[config.mk]
export PLATFORM = ihp-sg13g2
export DESIGN_NAME = chip8_mem_arbiter
export DESIGN_NICKNAME = d
export VERILOG_FILES = /design/src/rtl/chip8_mem_arbiter.sv
export SDC_FILE = /design/constraint.sdc
export NUM_CORES = 1
export LEC_CHECK = 0
export BUFFER_PORTS_ARGS = -buffer_cell sg13g2_buf_2
export CORE_UTILIZATION = 40
export DETAILED_ROUTE_END_ITERATION = 16
export PLACE_DENSITY = 0.72
export SLEW_MARGIN = 20
export SYNTH_ARGS = -nofsm -noshare
export SYNTH_HDL_FRONTEND = slang
export SYNTH_SLANG_ARGS = --single-unit
export TNS_END_PERCENT = 1
[constraint.sdc]
create_clock -name clk -period 1.01 [get_ports clk]
set_input_delay 0.202 -clock clk [delete_from_list [all_inputs] [get_ports clk]]
set_output_delay 0.202 -clock clk [all_outputs]
set_load 0.03 [all_outputs]
[src/rtl/chip8_mem_arbiter.sv]
// Single-port access controller for chip8_mem. It shares the memory between the ROM loader,
// the CPU and the sprite (DXYN) engine, and blocks CPU writes into the interpreter/font area.
//
// state | meaning
// IDLE  | mem parked at 0, sample requests, pick winner
// LOAD  | loader byte written this cycle
// CPU   | CPU byte read or (unprotected) write this cycle
// VID   | sprite burst, one byte per cycle, address wraps
module chip8_mem_arbiter #(
  parameter int ADDR_W = 12,
  parameter int DATA_W = 8,
  parameter logic [ADDR_W-1:0] PROT_LIMIT = 12'h200
) (
  input  logic              clk,
  input  logic              rst_n,
  input  logic              ld_req,
  input  logic [ADDR_W-1:0] ld_addr,
  input  logic [DATA_W-1:0] ld_wdata,
  output logic              ld_ack,
  input  logic              cpu_req,
  input  logic              cpu_we,
  input  logic [ADDR_W-1:0] cpu_addr,
  input  logic [DATA_W-1:0] cpu_wdata,
  output logic              cpu_ack,
  output logic [DATA_W-1:0] cpu_rdata,
  output logic              cpu_err,
  input  logic              vid_req,
  input  logic [ADDR_W-1:0] vid_addr,
  input  logic [3:0]        vid_len,
  output logic              vid_valid,
  output logic [DATA_W-1:0] vid_rdata,
  output logic              vid_done,
  output logic [ADDR_W-1:0] mem_addr,
  output logic              mem_we,
  output logic [DATA_W-1:0] mem_wdata,
  input  logic [DATA_W-1:0] mem_rdata
);

  typedef enum logic [1:0] {S_IDLE, S_LOAD, S_CPU, S_VID} state_t;

  state_t     state;
  logic       rr_vid;
  logic       cpu_wr;
  logic [4:0] cnt;

  // A requester still showing its ack/done this cycle has already been served.
  logic ld_go, cpu_go, vid_go;
  assign ld_go  = ld_req  & ~ld_ack;
  assign cpu_go = cpu_req & ~cpu_ack;
  assign vid_go = vid_req & ~vid_done;

  always_ff @(posedge clk or negedge rst_n) begin
    if (!rst_n) begin
      state     <= S_IDLE;
      rr_vid    <= 1'b0;
      cpu_wr    <= 1'b0;
      cnt       <= 5'd0;
      ld_ack    <= 1'b0;
      cpu_ack   <= 1'b0;
      cpu_rdata <= '0;
      cpu_err   <= 1'b0;
      vid_valid <= 1'b0;
      vid_rdata <= '0;
      vid_done  <= 1'b0;
      mem_addr  <= '0;
      mem_we    <= 1'b0;
      mem_wdata <= '0;
    end else begin
      ld_ack    <= 1'b0;
      cpu_ack   <= 1'b0;
      cpu_err   <= 1'b0;
      vid_valid <= 1'b0;
      vid_done  <= 1'b0;
      case (state)
        S_IDLE: begin
          mem_addr  <= '0;
          mem_we    <= 1'b0;
          mem_wdata <= '0;
          if (ld_go) begin
            state     <= S_LOAD;
            mem_addr  <= ld_addr;
            mem_wdata <= ld_wdata;
            mem_we    <= 1'b1;
          end else if (cpu_go && (!vid_go || !rr_vid)) begin
            state     <= S_CPU;
            mem_addr  <= cpu_addr;
            mem_wdata <= cpu_wdata;
            mem_we    <= cpu_we && (cpu_addr >= PROT_LIMIT);
            cpu_wr    <= cpu_we;
            rr_vid    <= 1'b1;
          end else if (vid_go) begin
            state    <= S_VID;
            mem_addr <= vid_addr;
            cnt      <= (vid_len == 4'd0) ? 5'd16 : {1'b0, vid_len};
            rr_vid   <= 1'b0;
          end
        end
        S_LOAD: begin
          state     <= S_IDLE;
          mem_addr  <= '0;
          mem_we    <= 1'b0;
          mem_wdata <= '0;
          ld_ack    <= 1'b1;
        end
        S_CPU: begin
          state     <= S_IDLE;
          mem_addr  <= '0;
          mem_we    <= 1'b0;
          mem_wdata <= '0;
          cpu_ack   <= 1'b1;
          cpu_err   <= cpu_wr && (mem_addr < PROT_LIMIT);
          if (!cpu_wr) cpu_rdata <= mem_rdata;
        end
        S_VID: begin
          vid_rdata <= mem_rdata;
          vid_valid <= 1'b1;
          if (cnt == 5'd1) begin
            state    <= S_IDLE;
            vid_done <= 1'b1;
            mem_addr <= '0;
            cnt      <= 5'd0;
          end else begin
            cnt      <= cnt - 5'd1;
            mem_addr <= mem_addr + 1'b1;
          end
        end
        default: state <= S_IDLE;
      endcase
    end
  end

endmodule

* Yosys cells after proc, flatten, opt, wreduce, memory -nomap -nowiden *
Cells that the tools add are included.

operators by class
  add/sub/neg operators = 2
  magnitude comparators = 2
  equal/unequal tests = 9
  mux-type cells = 30
  bitwise gates (word level) = 8
  reduce and logical (&&, ||, !) cells = 17

operators with widths
  operator                                                                                number
  12-bit two-way mux                                                                      4
  12-bit one-hot mux with 3 select lines                                                  1
  5-bit two-way mux                                                                       5
  8-bit two-way mux                                                                       2
  8-bit one-hot mux with 2 select lines                                                   1
  12-bit by 1-bit adder with 12-bit output (second input constant)                        1
  12-bit by 10-bit greater-or-equal comparator with 1-bit output (second input constant)  1
  12-bit by 10-bit < comparator with 1-bit output (second input constant)                 1
  1-bit two-way mux                                                                       10
  5-bit one-hot mux with 2 select lines                                                   1
  2-bit two-way mux                                                                       4
  2-bit != test (second input constant)                                                   4
  2-bit one-hot mux with 3 select lines                                                   1
  3-bit AND reduction                                                                     2
  2-bit nonzero test                                                                      3
  5-bit by 1-bit == test with 1-bit output (second input constant)                        1
  1-bit inverter                                                                          5
  5-bit by 1-bit subtractor with 5-bit output (second input constant)                     1
  2-bit == test (second input constant)                                                   2
  4-bit zero test                                                                         1
  4-bit != test (second input constant)                                                   1
  2-bit AND reduction                                                                     2
  4-bit AND reduction                                                                     1
  1-bit AND                                                                               3
  other kinds (7)                                                                         10

storage, ports and cells
  bits in registers = 51
  input port bits = 70
  output and inout port bits = 42
  logic and storage cells = 82

* Logic depth before layout (Yosys ltp) *
Gate-level depths: netlist of the first run.

  depth after elaboration = 8
  gate-level depth with buffers = 5
  gate-level depth less buffers = 5

* Worst setup path after synthesis of the first run *
No wires, ideal clock.

  path kind = register to register
  start point = register mem_addr[1]
  end point = register mem_addr[11]
  setup time = 125 ps
  arrival time = 895 ps
  required time = 885 ps
  path slack = -9 ps
  stages on the path, launching flop included = 6
  buffers on the path = 1
  period minus slack after synthesis = 1,019 ps
  path through = dfrbpq_1 -> nand4_1 -> buf_2 -> nor4_1 -> xnor2_1 -> o21ai_1

between the ends
  word-level cells in the longest chain between the ends = 3

ends and longest elaborated chain
  item                                      line  text
  start: declaration                        33    output logic [ADDR_W-1:0] mem_addr,
  start signal: assignment                  81    mem_addr <= ld_addr;
  start signal: assignment                  86    mem_addr <= cpu_addr;
  start signal: assignment                  93    mem_addr <= vid_addr;
  12-bit by 1-bit adder with 12-bit output  124   mem_addr <= mem_addr + 1'b1;
  12-bit two-way mux                        117   if (cnt == 5'd1) begin
  12-bit one-hot mux with 3 select lines    74    case (state)

Every way passes these cells.
A chain may end at the register's enable or synchronous reset.

* Worst setup path after layout of the first run *
  start point = register mem_addr[2]
  end point = register mem_addr[8]

The elaborated chain is that of the path after synthesis.

==> impl_metrics.json, run 1 <==
{
  "clock-sinks": 51,
  "rrSetupSlack_ns": 0.03,
  "crit_required_ns": 1.13,
  "drv_fanout": 0,
  "drv_cap": 0,
  "grt_pass1_wl_mm": 17.82,
  "cp_slowest_cell": "dfrbpq_2",
  "gr-usage-all-layers_pct": 7.557,
  "start_util_pct": 41.53,
  "fp.dieH_um": 144.2,
  "leakagePower_nw": 356.1,
  "nets": 490,
  "cpMostUsedCell": "nand4_1",
  "antennaDiodeCount": 0,
  "grt_pass1_vias": 2614,
  "die_w_um": 144.2,
  "overflow": 0,
  "rows": 28,
  "grt_max_degree": 9,
  "fin_area_um2": 6318,
  "vias_per_cell": 5.917,
  "slew_violations": 0,
  "finalSetupViolCount": 0,
  "numCtsBuffers": 9,
  "crit_buf_inv": 2,
  "drt_iter0_drc": 122,
  "syn_inst": 263,
  "htreeDepth": 3,
  "powerDensity_nw_per_um2": 1343,
  "worst-path-max-fanout": 6,
  "yosysWarnings": 1,
  "wl_mm": 11.74,
  "max_slew_margin_pct": 90.59,
  "fin_ws_ns": 0.03496,
  "ant_nets": 0,
  "cts_tree": "done",
  "wl_metal2_mm": 6.670,
  "worstSetupPathType": "reg2reg",
  "instances_no_fill": 423,
  "io_pins": 112,
  "hold_viol": 0,
  "worstSkewPairLatency_ns": 0.24,
  "synth_ff_type": "dfrbpq_1",
  "min_path_type": "in2reg",
  "path_cells": "nand4_1 -> buf_2 -> buf_1 -> nor4_1 -> o21ai_1 -> nand4_1",
  "fin_tns_setup_ns": 0,
  "synth_area_per_cell_um2": 18.13,
  "core_um2": 11480,
  "wl_metal4_um": 217,
  "synthesis.nets": 333,
  "layout-drive-gt1-share_pct": 37.59,
  "ys_types": 35,
  "ir_drop_v": 0.01695,
  "vias": 2503,
  "dp_hpwl_mm": 9.597,
  "cts_hold_buf": 0,
  "dp_slack_ns": -0.01755,
  "placed_area_um2": 6058,
  "rsz0062_at_grt": "true",
  "clk_pin_slew_ns": 0.05,
  "wl_metal3_mm": 4.855,
  "post_drt_wl_per_cell_um": 27.76,
  "critPathTopFamily": "simple AND/OR/NAND/NOR gates",
  "synth_top_area_share_pct": 52.40,
  "crit_arrival_ns": 1.10,
  "yosysSeqAreaShare_pct": 52.40,
  "fmaxAchievable_mhz": 1026,
  "synth_area_leaders": "dfrbpq_1, mux2_1, a21oi_1",
  "synth_seq_cells": 51,
  "dp_cells": 404,
  "cts-root-buf": "buf_4",
  "tapCellCount": 0,
  "synth_area_leader_cell": "dfrbpq_1",
  "drt_pre_antenna_iters": 4,
  "clock_path_buffers": 2,
  "syn_to_final_growth_pct": 32.50,
  "max_stage_delay_ns": 0.22,
  "end_kind": "flip-flop",
  "place_congestion": 0.5442,
  "antenna_found_initial": 0,
  "tightest_slew_ns": 0.2360,
  "design.die.area_um2": 20790,
  "syn-cell-area_um2": 4768,
  "timing.final.crit_share_pct": 96.54,
  "fin_crit_ns": 0.9750,
  "drc": 0,
  "status": "finished clean",
  "startpoint_type": "flip-flop",
  "io_buffer_count": 111,
  "fin_worst_skew_ns": 0.005503
}
cell usage after synthesis (3+ instances only):
master,instances
nand2b_1,3
nor2_2,3
and2_1,5
nor4_1,7
nand4_1,8
and3_1,10
buf_2,3
xnor2_1,6
nand3b_1,3
mux2_1,20
a21oi_1,16
a221oi_1,7
nand3_1,15
o21ai_1,14
nor2b_1,3
nor2_1,14
buf_1,3
a22oi_1,13
inv_1,16
dfrbpq_1,51
nor3_1,7
nand2_1,17
path summary, 6_finish.rpt:
kind	cells after the start	endpoint	from
max	6	mem_addr[8]	mem_addr[2]
max reg2reg	6	mem_addr[8]	mem_addr[2]
min in group asynchronous	1	mem_addr[5]	rst_n
min	3	mem_addr[3]	ld_addr[3]
min reg2reg	2	mem_wdata[3]	mem_wdata[3]
max in group asynchronous	3	cpu_rdata[2]	rst_n
sequential cells by signal, summed over array words and instances, names as in the netlist:
signal     cells
vid_done       1
cpu_rdata      8
cpu_ack        1
cpu_wr         1
rr_vid         1
cpu_err        1
vid_rdata      8
vid_valid      1
mem_addr      12
ld_ack         1
state          2
mem_we         1
cnt            5
mem_wdata      8
routing by layer:
layer / GRT usage (%) / part of all wire [%]
Metal5: 0 / 0
Metal4: 0 / 1.8
Metal2: 20.44 / 57
Metal3: 10.98 / 41
final cells by class:
| class | instances | area (µm²) |
|---|---|---|
| clock buffer | 9 | 130.6 |
| clock inverter | 5 | 27.22 |
| fill | 670 | 5164 |
| inverter | 16 | 87.09 |
| multi-input combinational | 186 | 2083 |
| sequential | 51 | 2509 |
| timing repair buffer | 156 | 1481 |
per-stage QoR:
stage | hold WS, ns | util, % | power, mW
floorplan | 0.2731 | - | 6.341
global placement | 0.2929 | 52.77 | 7.545
detailed placement | 0.2938 | 52.77 | 7.617
CTS | 0.1411 | 54.60 | 8.448
global route | 0.1194 | 55.03 | 8.922
finish | 0.1428 | 55.03 | 8.484
cells by family (layout without fill, tap and decap cells):
group | after synthesis | in the layout | synth area share [%]
AOI/OAI and AO/OA | 53 | 53 | 11.67
xor gates and xnor gates | 7 | 7 | 2.131
buffers and inverters | 26 | 186 | 4.453
DFF | 51 | 51 | 52.40
muxes | 20 | 20 | 7.611
and+or+nand+nor | 106 | 106 | 21.73
cells in the final DEF, fill, tap and decap left out, types with 14 or more instances in the layout:
master / synthesis / layout
inv_1: 16 / 21
a21oi_1: 16 / 16
o21ai_1: 14 / 14
nand2_1: 17 / 16
buf_2: 3 / 121
dfrbpq_1: 51 / 45
nor2_1: 14 / 14
mux2_1: 20 / 20
buf_1: 3 / 26
nand3_1: 15 / 15
tightest hold or removal path: cells and delay by family:
kind	cells	cell delay, ns
buffers and inverters	1	0.06
AND/OR/NAND/NOR	2	0.08
where the power goes:
| part | internal [mW] | switching (mW) |
|---|---|---|
| registers | 3.98 | 0.411 |
| clock network | 0.343 | 0.443 |
| logic | 1.42 | 1.89 |
repair_timing:
action	4_1_cts	5_1_grt
gates resized for setup	5	5
setup buffers	2	3
pin swaps	1	4
setup endpoints to repair	8	15
Power figures use the tool's default switching activity.
==> run 2, diff against run 1 <==
--- a/config.mk
+++ b/config.mk
@@ -8,7 +8,8 @@
 export BUFFER_PORTS_ARGS = -buffer_cell sg13g2_buf_2
 export CORE_UTILIZATION = 40
 export DETAILED_ROUTE_END_ITERATION = 16
-export PLACE_DENSITY = 0.72
+export MAX_ROUTING_LAYER = Metal4
+export PLACE_DENSITY_LB_ADDON = 0.12
 export SLEW_MARGIN = 20
 export SYNTH_ARGS = -nofsm -noshare
 export SYNTH_HDL_FRONTEND = slang
==> run 2 against run 1 <==
First-iteration DRC count is 25% higher. Core utilization is 1.0 points higher. Clock skew is 0.0025 ns higher. Worst setup slack better by 0.026 ns. Final area is 1.9% higher. Non-clock buffer count is 16 higher. Critical path type unchanged. Total power is 0.27% lower. Combinational power hardly changed. Fmax is 2.7% higher. Largest cell class unchanged.
==> impl_metrics.json, run 2 (same netlist as run 1, synthesis figures left out) <==
{
  "status": "finished clean",
  "cts_hold_buf": 0,
  "nets": 506,
  "ant_nets": 0,
  "cts_tree": "done",
  "crit_arrival_ns": 1.06,
  "design.die.area_um2": 20790,
  "power.switching_mw": 2.726,
  "drv_cap": 0,
  "place_congestion": 0.6440,
  "cpMostUsedCell": "nand4_1",
  "powerDensity_nw_per_um2": 1315,
  "path_cells": "nand4_1 -> buf_4 -> buf_1 -> nor4_2 -> o21ai_1 -> nand4_1",
  "cp_slowest_cell": "dfrbpq_2",
  "drt_iter0_drc": 153,
  "antenna_found_initial": 0,
  "fp.dieH_um": 144.2,
  "largest_reg_flops": 12,
  "syn_to_final_growth_pct": 34.97,
  "worst-path-max-fanout": 4,
  "vias": 2559,
  "overflow": 0,
  "rsz0062_at_grt": "true",
  "p_clk_share_pct": 9.5,
  "clk_pin_slew_ns": 0.05,
  "vias_per_cell": 5.829,
  "p_seq_share_pct": 51.4,
  "finalSetupViolCount": 0,
  "wl_metal3_mm": 4.939,
  "fin_crit_ns": 0.9493,
  "wl_metal4_um": 188,
  "timing.rr.end": "mem_addr[8]",
  "timing.final.crit_share_pct": 93.99,
  "slew_violations": 0,
  "tapCellCount": 0,
  "dp_slack_ns": -0.06474,
  "end_kind": "flip-flop",
  "critPathTopFamily": "simple AND/OR/NAND/NOR gates",
  "mostFrequentLayoutCells": "buf_2, buf_1, dfrbpq_1",
  "swShare_pct": 32.22,
  "grt_max_degree": 9,
  "fin_ws_ns": 0.06067,
  "wl_metal2_mm": 6.621,
  "clock-sinks": 51,
  "antennaDiodeCount": 0,
  "worstHoldPathCells": 3,
  "internal_power_mw": 5.735,
  "grt_pass1_wl_mm": 18.12,
  "ir_drop_v": 0.01036,
  "max_slew_margin_pct": 90.71,
  "numCtsBuffers": 9,
  "start_util_pct": 41.53,
  "max_stage_delay_ns": 0.20,
  "hold_viol": 0,
  "rrSetupSlack_ns": 0.06,
  "fin_worst_skew_ns": 0.008040,
  "fmaxAchievable_mhz": 1053,
  "p_comb_share_pct": 39.1,
  "layout-drive-gt1-share_pct": 35.99,
  "htreeDepth": 3,
  "fin_hold_ws_ns": 0.1582,
  "dp_hpwl_mm": 9.603,
  "regMostFlops": "mem_addr",
  "drt_pre_antenna_iters": 4,
  "final_common_cell": "buf_2",
  "grt_pass1_vias": 2774,
  "gr-usage-all-layers_pct": 10.64,
  "clock_path_buffers": 2,
  "fin_util_pct": 56.05,
  "worstSetupPathType": "reg2reg",
  "post_drt_wl_per_cell_um": 26.76,
  "worstSkewPairLatency_ns": 0.24,
  "r2r_cells": 6,
  "leakagePower_nw": 347.7,
  "drc": 0,
  "wl_mm": 11.75,
  "cts-root-buf": "buf_4",
  "reg2reg_from": "mem_addr[0]",
  "drv_fanout": 0,
  "die_w_um": 144.2,
  "core_um2": 11480,
  "crit_required_ns": 1.12,
  "rows": 28,
  "tightest_slew_ns": 0.2330,
  "crit_buf_inv": 2,
  "min_to": "mem_addr[0]",
  "startpoint_type": "flip-flop",
  "io_buffer_count": 111,
  "min_path_type": "in2reg",
  "min_from": "ld_addr[0]",
  "io_pins": 112
}
==> run 2: cell types whose count changed in the layout (fill, tap and decap cells not counted), sizes merged <==
cell	before	now
buf	165	181
==> run 2: layout make-up <==
type | count | area, µm²
Inverter | 16 | 87.09
Clock inverter | 5 | 27.22
Timing Repair Buffer | 172 | 1568
Clock buffer | 9 | 130.6
Multi-Input combinational cell | 186 | 2114
Sequential cell | 51 | 2509
Fill cell | 661 | 5046
==> run 2: per-stage QoR <==
step / power (mW) / instance area (µm²) / TNS, ns / cells
2_1_floorplan: 6.341 / 4774 / 0 / 263
3_3_place_gp: 7.614 / 6167 / -0.3841 / 422
3_5_place_dp: 7.635 / 6167 / -0.6091 / 422
4_1_cts: 8.429 / 6340 / 0 / 437
5_1_grt: 8.940 / 6436 / -0.03930 / 439
6_report: 8.462 / 6436 / 0 / 439
==> run 2: layer usage <==
layer	track usage (%)	part of all wire (%)
Metal3	11.56	42
Metal2	20.07	56
Metal5	-	0
Metal4	0	1.6
==> run 2: worst max path at each step <==
| stage | endpoint | depth (start not counted) | slack (ns) | from |
|---|---|---|---|---|
| after floorplan | mem_addr[11] | 5 | 0.009 | mem_addr[3] |
| after global placement | mem_wdata[6] | 6 | -0.04 | cpu_req |
| after detailed placement | mem_wdata[5] | 6 | -0.06 | cpu_req |
| after CTS | rr_vid | 6 | 0.009 | state[0] |
| after global routing | mem_addr[8] | 6 | -0.03 | mem_addr[0] |
| final | mem_addr[8] | 6 | 0.06 | mem_addr[0] |
==> run 2: repair_timing <==
item / in CTS / in global routing
resized for setup: 0 / 12
setup buffers: 1 / 2
pin swaps: 1 / 4
setup endpoints to repair: 2 / 26
endpoints found under the hold margin: 0 / 0
==> run 2: tightest hold or removal path, cell delays in order <==
cell     delay (ns)
buf_2          0.06
a22oi_1        0.06
o21ai_1        0.04
==> run 2: power groups by stage <==
| stage | clock network, mW | registers (mW) | logic [mW] |
|---|---|---|---|
| after CTS | 0.817 | 4.34 | 3.27 |
| after detailed placement | 0 | 4.37 | 3.26 |
| after global placement | 0 | 4.38 | 3.23 |
| after floorplan | 0 | 5.02 | 1.32 |
| final | 0.803 | 4.35 | 3.31 |
| after global routing | 0.900 | 4.43 | 3.61 |
==> run 3, diff against run 2 <==
--- a/config.mk
+++ b/config.mk
@@ -9,7 +9,7 @@
 export CORE_UTILIZATION = 40
 export DETAILED_ROUTE_END_ITERATION = 16
 export MAX_ROUTING_LAYER = Metal4
-export PLACE_DENSITY_LB_ADDON = 0.12
+export PLACE_DENSITY = 0.67
 export SLEW_MARGIN = 20
 export SYNTH_ARGS = -nofsm -noshare
 export SYNTH_HDL_FRONTEND = slang
==> run 3 against run 2 <==
Clock power is 4.5% lower. Core utilization is 0.24 points lower. Die area stayed put. Non-clock buffer count is 2 lower. Highest routed layer unchanged. Largest power group unchanged. Combinational power hardly changed. Critical path depth stayed put. Fmax is 4.7% lower.
==> impl_metrics.json, run 3 (same netlist as run 1, synthesis figures left out) <==
{
  "grt_use_metal4_pct": 0.1315,
  "drv_cap": 0,
  "rrSetupSlack_ns": 0.01,
  "fin_ws_ns": 0.01432,
  "regMostFlops": "mem_addr",
  "finalSetupViolCount": 0,
  "min_path_type": "in2reg",
  "leakagePower_nw": 353.9,
  "rsz0062_at_grt": "true",
  "numCtsBuffers": 9,
  "start_util_pct": 41.53,
  "clock_path_buffers": 2,
  "wl_metal2_mm": 6.587,
  "clock-sinks": 51,
  "final_common_cell": "buf_2",
  "max_slew_margin_pct": 90.02,
  "powerDensity_nw_per_um2": 1321,
  "cts_tree": "done",
  "rows": 28,
  "antennaDiodeCount": 0,
  "design.die.area_um2": 20790,
  "drc": 0,
  "instances_no_fill": 437,
  "hold_viol": 0,
  "mostFrequentLayoutCells": "buf_2, dfrbpq_1, buf_1",
  "largest_reg_flops": 12,
  "grt_pass1_wl_mm": 17.78,
  "r2r_cells": 6,
  "wl_metal3_mm": 4.864,
  "tightest_slew_ns": 0.2503,
  "overflow": 0,
  "grt.busiest_layer": "Metal2",
  "gr-usage-all-layers_pct": 10.39,
  "wl_mm": 11.67,
  "grt_pass1_vias": 2702,
  "place_congestion": 0.6692,
  "core_um2": 11480,
  "startpoint_type": "flip-flop",
  "grt_max_degree": 9,
  "dp_hpwl_mm": 9.635,
  "gr-usage-metal3_pct": 11.67,
  "vias_per_cell": 5.769,
  "worstHoldPathCells": 3,
  "fin_util_pct": 55.82,
  "drt_pre_antenna_iters": 4,
  "clk_pin_slew_ns": 0.05,
  "dp_slack_ns": -0.04246,
  "status": "finished clean",
  "antenna_found_initial": 0,
  "io_buffer_count": 111,
  "end_kind": "flip-flop",
  "crit_required_ns": 1.11,
  "vias": 2521,
  "fin_crit_ns": 0.9957,
  "worstSetupPathType": "reg2reg",
  "timing.final.crit_share_pct": 98.58,
  "tapCellCount": 0,
  "fp.dieH_um": 144.2,
  "crit_arrival_ns": 1.09,
  "layout-drive-gt1-share_pct": 35.70,
  "fillers": 652,
  "worst-path-max-fanout": 6,
  "worstSkewPairLatency_ns": 0.23,
  "post_drt_wl_per_cell_um": 26.70,
  "cts_hold_buf": 0,
  "nets": 504,
  "fin_worst_skew_ns": 0.006375,
  "gr-usage-metal2_pct": 18.95,
  "slew_violations": 0,
  "dp_cells": 412,
  "syn_to_final_growth_pct": 34.40,
  "drv_fanout": 0,
  "drt_iter0_drc": 132,
  "die_w_um": 144.2,
  "io_pins": 112,
  "ir_drop_v": 0.01547,
  "ant_nets": 0,
  "wl_metal4_um": 215,
  "htreeDepth": 3,
  "cts-root-buf": "buf_4",
  "fmaxAchievable_mhz": 1004
}
[run 3: changes by cell type in the layout (fill, tap and decap cells not counted), sizes merged]
cell and delta:
buf -2
[run 3: worst paths after layout]
check / endpoint / startpoint
max: mem_addr[9] / mem_addr[2]
max in group asynchronous: vid_rdata[5] / rst_n
max reg2reg: mem_addr[9] / mem_addr[2]
min: mem_addr[2] / vid_addr[2]
min reg2reg: mem_wdata[5] / mem_wdata[5]
min in group asynchronous: cpu_err / rst_n
[run 3: stage by stage]
| step | hold slack [ns] | power, mW | area, µm² | TNS (ns) |
|---|---|---|---|---|
| 3_3_place_gp | 0.2901 | 7.596 | 6125 | -0.1414 |
| 4_1_cts | 0.1423 | 8.431 | 6289 | 0 |
| 2_1_floorplan | 0.2731 | 6.341 | 4774 | 0 |
| 3_5_place_dp | 0.2970 | 7.649 | 6125 | -0.2978 |
| 6_report | 0.1615 | 8.465 | 6408 | 0 |
| 5_1_grt | 0.1350 | 8.913 | 6408 | -0.06176 |
[run 3: layout make-up]
cell class / instances / area, µm² / area share, %
inverters: 16 / 87.09 / 1.359
flip-flops and latches: 51 / 2509 / 39.16
multi-input cells: 186 / 2079 / 32.45
repair buffers: 170 / 1575 / 24.58
clock inverters: 5 / 27.22 / 0.4247
clock buffers: 9 / 130.6 / 2.039
[run 3: worst max-delay path: stages, from the launching register on]
cell	delay, ns
dfrbpq_2	0.22
nand4_1	0.12
buf_2	0.14
buf_1	0.08
nor3_1	0.12
xnor2_1	0.11
o21ai_1	0.08
[run 3: repair_timing]
item	CTS	global route
resized for setup	1	9
setup endpoints to repair	2	26
pin swaps	0	4
setup buffers	0	11
[run 3: metal layers]
layer / up-vias / share of wire (%)
Metal1: 1342 / -
Metal2: 1151 / 56
Metal3: 28 / 42
Metal4: 0 / 1.8
Metal5: - / 0
[run 3: power breakdown]
group / switching, mW / internal [mW]
Sequential: 0.399 / 3.98
Clock: 0.423 / 0.343
Combinational: 1.89 / 1.43
Total: 2.71 / 5.75
